--- src/rtl/div_share_arbiter.sv ---
// div_share_arbiter: round-robin sharing of one Integer_divider between two requesters.
// Define DIV_WATCHDOG_EN to add a WAIT-state watchdog that aborts a hung divider.
module div_share_arbiter #(
   parameter int W       = 4,
   parameter int TIMEOUT = 64
) (
   input  logic         CLK,
   input  logic         RST,
   input  logic         req0,
   input  logic [W-1:0] dvd0,
   input  logic [W-1:0] dvs0,
   input  logic         req1,
   input  logic [W-1:0] dvd1,
   input  logic [W-1:0] dvs1,
   output logic         ack0,
   output logic         ack1,
   output logic [W-1:0] q_out,
   output logic [W-1:0] r_out,
   output logic         err_out,
   output logic         busy,
   output logic         div_go,
   output logic [W-1:0] div_dividend,
   output logic [W-1:0] div_divisor,
   input  logic         div_done,
   input  logic         div_err,
   input  logic [W-1:0] div_q,
   input  logic [W-1:0] div_r,
   output logic         div_abort
);
   localparam logic [1:0] IDLE = 2'd0, LAUNCH = 2'd1, WAIT = 2'd2, RESP = 2'd3;
   logic [1:0] state;
   logic       gnt, last, sel, done, tmo;
   if (TIMEOUT < 2 || TIMEOUT > 255) begin : g_bad_timeout
      $error("div_share_arbiter: TIMEOUT must be within 2..255");
   end
   // on a tie the port that was not served last wins
   assign sel  = req1 && (!req0 || !last);
   assign done = div_done || div_err;
`ifdef DIV_WATCHDOG_EN
   logic [7:0] cnt;
   assign tmo = state == WAIT && !done && cnt == 8'(TIMEOUT - 1);
   always_ff @(posedge CLK or posedge RST) begin
      if (RST)
         cnt <= '0;
      else if (state == LAUNCH)
         cnt <= '0;
      else if (state == WAIT)
         cnt <= cnt + 8'd1;
   end
`else
   assign tmo = 1'b0;
`endif
   assign div_abort = tmo;
   assign busy      = state != IDLE;
   assign div_go    = state == LAUNCH;
   assign ack0      = state == RESP && !gnt;
   assign ack1      = state == RESP && gnt;
   always_ff @(posedge CLK or posedge RST) begin
      if (RST) begin
         state        <= IDLE;
         gnt          <= 1'b0;
         last         <= 1'b1;
         q_out        <= '0;
         r_out        <= '0;
         err_out      <= 1'b0;
         div_dividend <= '0;
         div_divisor  <= '0;
      end else begin
         case (state)
            IDLE: if (req0 || req1) begin
               gnt          <= sel;
               div_dividend <= sel ? dvd1 : dvd0;
               div_divisor  <= sel ? dvs1 : dvs0;
               state        <= LAUNCH;
            end
            LAUNCH: state <= WAIT;
            // a timeout leaves done low, which reports as an error with zeroed results
            WAIT: if (done || tmo) begin
               q_out   <= done && !div_err ? div_q : '0;
               r_out   <= done && !div_err ? div_r : '0;
               err_out <= div_err || !done;
               state   <= RESP;
            end
            default: begin
               last  <= gnt;
               state <= IDLE;
            end
         endcase
      end
   end
endmodule

--- config.mk ---
export PLATFORM = asap7
export DESIGN_NAME = div_share_arbiter
export DESIGN_NICKNAME = d
export VERILOG_FILES = /design/src/rtl/div_share_arbiter.sv
export SDC_FILE = /design/constraint.sdc
export NUM_CORES = 1
export LEC_CHECK = 0
export ABC_CLOCK_PERIOD_IN_PS = 150
export BUFFER_PORTS_ARGS = -buffer_cell BUFx2_ASAP7_75t_R
export CORE_MARGIN = 1
export CORE_UTILIZATION = 43
export CORNER = BC
export DETAILED_ROUTE_END_ITERATION = 10
export GPL_ROUTABILITY_DRIVEN = 1
export PLACE_DENSITY = 0.76
export SYNTH_ARGS = -nofsm -noshare
export SYNTH_HDL_FRONTEND = slang
export SYNTH_SLANG_ARGS = --single-unit
--- constraint.sdc ---
# times in ps, capacitances in fF
create_clock -name CLK -period 150 [get_ports CLK]
set_clock_uncertainty 20 [all_clocks]
set_input_delay 7.5 -clock CLK [delete_from_list [all_inputs] [get_ports CLK]]
set_output_delay 7.5 -clock CLK [all_outputs]
set_load 0.5 [all_outputs]
==> summary.txt, run 1 <==
Critical path
  – CP max-delay cell: DFFASRHQNx1
  – Critical Path Fanout Max: 5
  – Setup CP Type: reg -> reg
  – Crit start category: flop
  – Cell mode on critical path: BUFx3
  – Crit path cell chain: BUFx3, NAND2x2, AO21x1, BUFx3, INVx4, OA22x2
  – CP arrival: roughly 180 ps
  – Endpoint class of the critical path: flop
  – Worst EP required: 153 ps
  – Slowest cell delay on critical path: 51 ps
  – Worst path bufs/invs: 3
  – Family with the most delay on the worst path: flip-flops

Logic synthesis
  – Leading area contributor after synthesis: DFFASRHQNx1
  – Post-synth top area share: 51.66%
  – Unique masters post-synth: 20
  – Synth Instances: 109
  – Top post-synthesis cells by area: DFFASRHQNx1 (52%), INVx1 (9.1%), OAI22x1 (8.5%)
  – Synthesized flop and latch total: 21
  – Syn. warnings: 1
  – Synth Cell Area: 15.41 sq um
  – Mean post-synth cell area: 0.1414 sq um
  – Seq/Total Area, Yosys: 51.66%

Status
  – Failing checks: setup timing
  – Status: complete, but fails checks

Clocking
  – CTS sink count: 21
  – Clock root cell: BUFx2
  – Clock buffer depth: 2
  – CTS H-Tree Depth: 1
  – CTS tree: built
  – Worst-skew pair later-pin latency: 35 ps
  – Clock Pin Slew Worst Setup and Hold Paths: 28 ps
  – Total CTS buffers: 3

Layout
  – Finished Core Util: 84.46%
  – Sequential cell area: 7.961 sq um
  – Area of the multi-input gates: around 5.6 sq um
  – Nets: 301
  – Area Overhead vs Synth: 84.58%
  – Antenna cells: 0
  – Design area: ~28 sq um
  – Share of cells above drive strength 1: 63.70%
  – Fillers: 132

Place
  – RePlAce Congestion: 0.5042
  – PortBufs: 50
  – Dpl hpwl: 280.9 um
  – Placed cell area: 21.51 sq um

Die
  – Cell Rows: 21
  – # IOs: 52
  – Die area: 63.78 sq um
  – Core region area: roughly 34 sq um
  – Die X: about 8 um
  – Starting Density: a little under half
  – Die Ht: 7.986 um

GRT
  – Total track usage: a little under 10%
  – Vias in the first global route: 1793
  – First-pass GRT wire length: 805 um
  – Largest net degree at the start of global routing: 13
  – Gr ovfl total: 0

STA
  – Fin worst setup slack: -25.29 ps
  – Highest clock rate: approximately 5.7 GHz
  – Slew @ Worst Pin: 52.85 ps
  – Final min period: roughly 180 ps
  – Setup Viol. Count Final: 22
  – RSZ-0062 raised after global routing: true
  – Final Cycle Share: 116.9%
  – Final count of hold timing violations: 0
  – Worst relative slew slack: a little over four fifths
  – Final TNS setup: -451.9 ps
  – Max Slew Vio Count: 0

Detailed routing
  – Drt initial violations: 37
  – Routed len/inst: 1.590 um
  – Via/cell ratio: between 5 and 6
  – Vias: 1659
  – Drt drc: 0
  – Final ANT Viol Nets: 0
  – WL final: 496 um
  – Number of detailed-route iterations in the first pass: 2

Min path
  – Hold Path Class: in -> reg

Power and ir drop
  – Flop pwr share: 33.9%
  – Clock Power Share: 10.9%
  – Int Pwr: around 850 uW
  – Leakage: between 0.01 and 0.015 uW
  – Combinational share of power: 55.2%
  – PwrDens: 45080 nW/um^2
  – Switch share: 33.54%
  – Peak VDD IR: 13.25 mV
  – Switch Pwr: 430.1 uW

Run
  – Max Cap Viol: 0
[tightest hold or removal path, delay by kind of cell]
kind / cells / cell delay [ps]
simple gates: 1 / 21
compound gates: 1 / 16
buf+inv: 3 / 27
[state kept, by name, indices dropped and copies added (netlist names)]
signal,flops
div_dividend,4
err_out,1
last,1
r_out,4
q_out,4
div_divisor,4
gnt,1
state,2
[synthesized netlist by cell type]
| library cell | count |
|---|---|
| AO32x1 | 1 |
| TIEHIx1 | 1 |
| AND3x1 | 1 |
| BUFx2 | 1 |
| TIELOx1 | 1 |
| BUFx3 | 1 |
| OA22x2 | 8 |
| BUFx6f | 2 |
| NOR2x1 | 1 |
| OAI21x1 | 1 |
| OA21x2 | 3 |
| NAND2x2 | 1 |
| AO21x1 | 9 |
| OR2x2 | 3 |
| OR3x1 | 2 |
| INVx3 | 1 |
| INVx1 | 32 |
| AND2x2 | 10 |
| DFFASRHQNx1 | 21 |
| OAI22x1 | 9 |
[cell families (layout without fill, tap and decap cells)]
logic type / count (synthesis) / after routing / share of synthesized area, %
compound gates: 31 / 31 / 24.69
buf+inv: 37 / 178 / 12.49
flops: 21 / 21 / 51.66
other cells: 2 / 22 / 0.5676
simple gates: 18 / 18 / 10.60
[power groups by stage]
stage | Combinational (uW) | Sequential, uW | Clock [uW]
finish | 708 | 434 | 140
global route | 738 | 439 | 144
CTS | 674 | 441 | 139
detailed placement | 565 | 452 | 0
global placement | 553 | 449 | 0
floorplan | 372 | 446 | 0
[what timing repair did]
action | 4_1_cts | 5_1_grt
cloned | 1 | 0
hold buffers | 76 | 0
pin swaps | 4 | 1
endpoints found under the hold margin | 40 | 0
setup buffers | 5 | 1
setup endpoints to repair | 22 | 23
resized for setup | 5 | 3
[final timing paths]
path                                      start                          to  slack [ps]  depth (start not counted)
max in group asynchronous                   RST            last$_DFFE_PP1N_          74                          6
min reg2reg                q_out[3]$_DFFE_PP0P_        q_out[3]$_DFFE_PP0P_          20                          1
min in group asynchronous                   RST         err_out$_DFFE_PP0P_           4                          6
max                        state[0]$_DFFE_PP0P_  div_divisor[3]$_DFFE_PP0P_         -25                          6
min                                    div_done         err_out$_DFFE_PP0P_           1                          5
max reg2reg                state[0]$_DFFE_PP0P_  div_divisor[3]$_DFFE_PP0P_         -25                          6
[cell type report]
| cell class | instances | share of cell area (%) |
|---|---|---|
| Tie cell | 22 | 3.383 |
| Inverter | 33 | 5.382 |
| Timing Repair Buffer | 140 | 37.42 |
| Tap cell | 42 | 4.305 |
| Sequential cell | 21 | 27.99 |
| Multi-Input combinational cell | 49 | 19.63 |
| Timing Repair inverter | 1 | 0.3075 |
| Clock buffer | 4 | 1.589 |
[per-layer routing]
layer | up-vias | global-route usage, % | routed length (um)
M5 | 0 | 5.113 | 38
M7 | - | 0 | 0
M2 | 868 | 18.58 | 162
M4 | 40 | 2.281 | 33
M1 | 640 | - | -
M6 | 0 | 0 | 0
M3 | 111 | 22.03 | 260
[stage by stage]
stage          instances  total power [uW]  setup WS (ps)  hold WS (ps)
3_5_place_dp         225              1017         -25.71       -0.3039
4_1_cts              311              1254         -26.68         1.990
3_3_place_gp         225              1002         -21.42       -0.6120
5_1_grt              312              1321         -28.22         1.779
6_report             312              1282         -25.29         1.392
2_1_floorplan        129             817.3         -18.74        -13.01
[layout by cell type, fill, tap and decap left out]
cell type,count
BUFx3,15
OAI22x1,9
OA22x2,8
DFFASRHQNx1,21
BUFx6f,3
AND3x1,1
BUFx12,1
OR3x1,2
BUFx2,125
TIEHIx1,21
NAND2x2,1
AND2x2,9
TIELOx1,1
NOR2x1,1
OR2x6,1
OAI21x1,1
INVx2,1
INVx4,1
AO21x1,9
OA21x2,3
AND2x4,1
AO32x1,1
INVx1,31
OR2x2,2
INVx6,1
Note: power is estimated with default switching activity, not from simulation.
==> inputs of run 2 (changes only) <==
--- a/config.mk
+++ b/config.mk
@@ -5,7 +5,6 @@
 export SDC_FILE = /design/constraint.sdc
 export NUM_CORES = 1
 export LEC_CHECK = 0
-export ABC_CLOCK_PERIOD_IN_PS = 150
 export BUFFER_PORTS_ARGS = -buffer_cell BUFx2_ASAP7_75t_R
 export CORE_MARGIN = 1
 export CORE_UTILIZATION = 43
@@ -13,6 +12,7 @@
 export DETAILED_ROUTE_END_ITERATION = 10
 export GPL_ROUTABILITY_DRIVEN = 1
 export PLACE_DENSITY = 0.76
+export SETUP_SLACK_MARGIN = 2.0
 export SYNTH_ARGS = -nofsm -noshare
 export SYNTH_HDL_FRONTEND = slang
 export SYNTH_SLANG_ARGS = --single-unit
==> run 2 against run 1 <==
Against the previous run: the run still ends with setup timing unresolved; first-iteration DRC count unchanged; worst setup slack did not move; non-clock buffer count did not move; hold slack worse by 0.31 ps; sequential power about the same; core utilization did not move; register-to-register slack is essentially flat; critical endpoint unchanged; highest routed layer unchanged.
==> summary.txt, run 2 (synthesis results as in run 1) <==
GRT
  – Largest net degree at the start of global routing: 13 (unchanged)
  – Grt M2 use: 18.58% (unchanged)
  – First-pass GRT wire length: 805 um (unchanged)
  – Top Usage Layer GRT: M3
  – Gr ovfl total: 0 (unchanged)
  – Total track usage: 9.863% (unchanged)
  – Vias in the first global route: 1793 (unchanged)
  – M3 Use GR: 22.03% (unchanged)
  – Global routing usage on M4: 2.281% (unchanged)

Die
  – Die Ht: 7.986 um (unchanged)
  – Die area: 63.78 sq um (unchanged)
  – Core region area: 33.68 sq um (unchanged)
  – Starting Density: 45.76% (unchanged)
  – Die X: 7.986 um (unchanged)
  – # IOs: 52 (unchanged)
  – Cell Rows: 21 (unchanged)

Place
  – RePlAce Congestion: 0.5042 (unchanged)
  – Placed cells: 225 (unchanged)
  – PortBufs: 50 (unchanged)
  – Pre-CTS WS: -25.71 ps (unchanged)
  – Dpl hpwl: 280.9 um (unchanged)

Clocking
  – CTS tree: built
  – Clock buffer depth: 2 (unchanged)
  – Total CTS buffers: 3 (unchanged)
  – CTS H-Tree Depth: 1 (unchanged)
  – Clock Pin Slew Worst Setup and Hold Paths: 28 ps (about the same)
  – Clock root cell: BUFx2
  – CTS sink count: 21 (unchanged)
  – Worst-skew pair later-pin latency: 35 ps (about the same)

Critical path
  – Critical Path Fanout Max: 5 (unchanged)
  – Endpoint class of the critical path: flop
  – Crit start category: flop
  – Reg2Reg Setup Slack: -25 ps (about the same)
  – Worst EP required: 153 ps (about the same)
  – Worst R2R Path Depth: 6 (unchanged)
  – Critical R2R Capture: div_divisor[3]$_DFFE_PP0P_
  – CP arrival: 178 ps (about the same)
  – Reg2reg start: state[0]$_DFFE_PP0P_
  – Setup CP Type: reg -> reg

STA
  – Worst relative slew slack: 83.49% (unchanged)
  – RSZ-0062 raised after global routing: true
  – Slew @ Worst Pin: 52.85 ps (unchanged)
  – Setup Viol. Count Final: 22 (unchanged)
  – Max Slew Vio Count: 0 (unchanged)
  – Final Cycle Share: 116.9% (unchanged)
  – Highest clock rate: 5.705 GHz (unchanged)
  – Final TNS setup: -455.8 ps (-3.905 ps)
  – Fin worst setup slack: -25.29 ps (unchanged)
  – Final count of hold timing violations: 0 (unchanged)
  – Final min period: 175.3 ps (unchanged)

Power and ir drop
  – Leakage: 0.01416 uW (about the same)
  – Total power: 1283 uW (about the same)
  – PwrDens: 45090 nW/um^2 (about the same)
  – Peak VDD IR: 13.25 mV (about the same)

Layout
  – Commonest non-fill, non-tap cell in the layout: BUFx2
  – Area Overhead vs Synth: 84.58% (unchanged)
  – Nets: 301 (unchanged)
  – Share of cells above drive strength 1: 63.70% (unchanged)
  – Antenna cells: 0 (unchanged)
  – Fillers: 132 (unchanged)
  – Most frequent cells in the layout: BUFx2 (125), INVx1 (31), DFFASRHQNx1 (21), TIEHIx1 (21), BUFx3 (15)
  – Final Non-Filler Cells: 312 (unchanged)
  – Finished Core Util: 84.46% (unchanged)

Detailed routing
  – Number of detailed-route iterations in the first pass: 2 (unchanged)
  – Drt initial violations: 37 (unchanged)
  – Routed len/inst: 1.590 um (unchanged)
  – Vias: 1662 (+0.18%)
  – Via/cell ratio: 5.327 (+0.18%)
  – WL final: 496 um (unchanged)
  – Final ANT Viol Nets: 0 (unchanged)
  – Drt drc: 0 (unchanged)

Min path
  – Hold Path End: err_out$_DFFE_PP0P_
  – Critical hold path startpoint: div_done
  – Worst Hold Path Cells: 5 (unchanged)
  – Hold Path Class: in -> reg

Status
  – Failing checks: setup timing
  – Status: complete, but fails checks

Run
  – Max Cap Viol: 0 (unchanged)
run 2: worst max-delay path by stage:
stage,startpoint,to,slack (ps),cells after the start
detailed placement,state[1]$_DFFE_PP0P_,state[0]$_DFFE_PP0P_,-26,4
floorplan,state[0]$_DFFE_PP0P_,q_out[0]$_DFFE_PP0P_,-19,5
CTS,state[1]$_DFFE_PP0P_,ack0,-27,3
global placement,state[1]$_DFFE_PP0P_,r_out[3]$_DFFE_PP0P_,-21,4
finish,state[0]$_DFFE_PP0P_,div_divisor[3]$_DFFE_PP0P_,-25,6
global route,state[0]$_DFFE_PP0P_,ack1,-28,4
run 2: worst max-delay path: stages (launching register included):
cell         delay [ps]
DFFASRHQNx1          51
BUFx3                18
NAND2x2               6
AO21x1               20
BUFx3                20
INVx4                 9
OA22x2               17
run 2: metrics by stage:
step	area [sq um]	hold slack (ps)
after global routing	28.45	1.779
final	28.45	1.085
after floorplan	16.39	-13.01
after detailed placement	21.51	-0.3039
after CTS	28.27	1.421
after global placement	21.51	-0.6120
run 2: report_power, final:
part | leakage (uW) | internal, uW | switching [uW] | total [uW]
Combinational | 0.0114 | 413 | 296 | 708
Sequential | 0.00241 | 367 | 67.4 | 434
Clock | 0.000359 | 72.3 | 67.4 | 140
run 2: repair_timing:
item,4_1_cts,5_1_grt
setup buffers,5,1
hold endpoints to repair,40,0
cloned,1,0
gates resized for setup,5,3
hold buffers,76,0
pin swaps,3,1
endpoints found under the setup margin,23,24
run 2: area by class of cell:
| type | count | area [sq um] | share of cell area, % |
|---|---|---|---|
| multi-input combinational | 49 | 5.584 | 19.63 |
| tie | 22 | 0.9623 | 3.383 |
| timing repair inverter | 1 | 0.08748 | 0.3075 |
| tap | 42 | 1.225 | 4.305 |
| timing repair buffer | 140 | 10.64 | 37.42 |
| inverter | 33 | 1.531 | 5.382 |
| clock buffer | 4 | 0.4520 | 1.589 |
| sequential | 21 | 7.961 | 27.99 |
run 2: layer usage:
metal	wire length, um	up-vias
M7	0	-
M6	0	0
M5	38	0
M4	34	40
M3	261	111
M2	162	871
M1	-	640
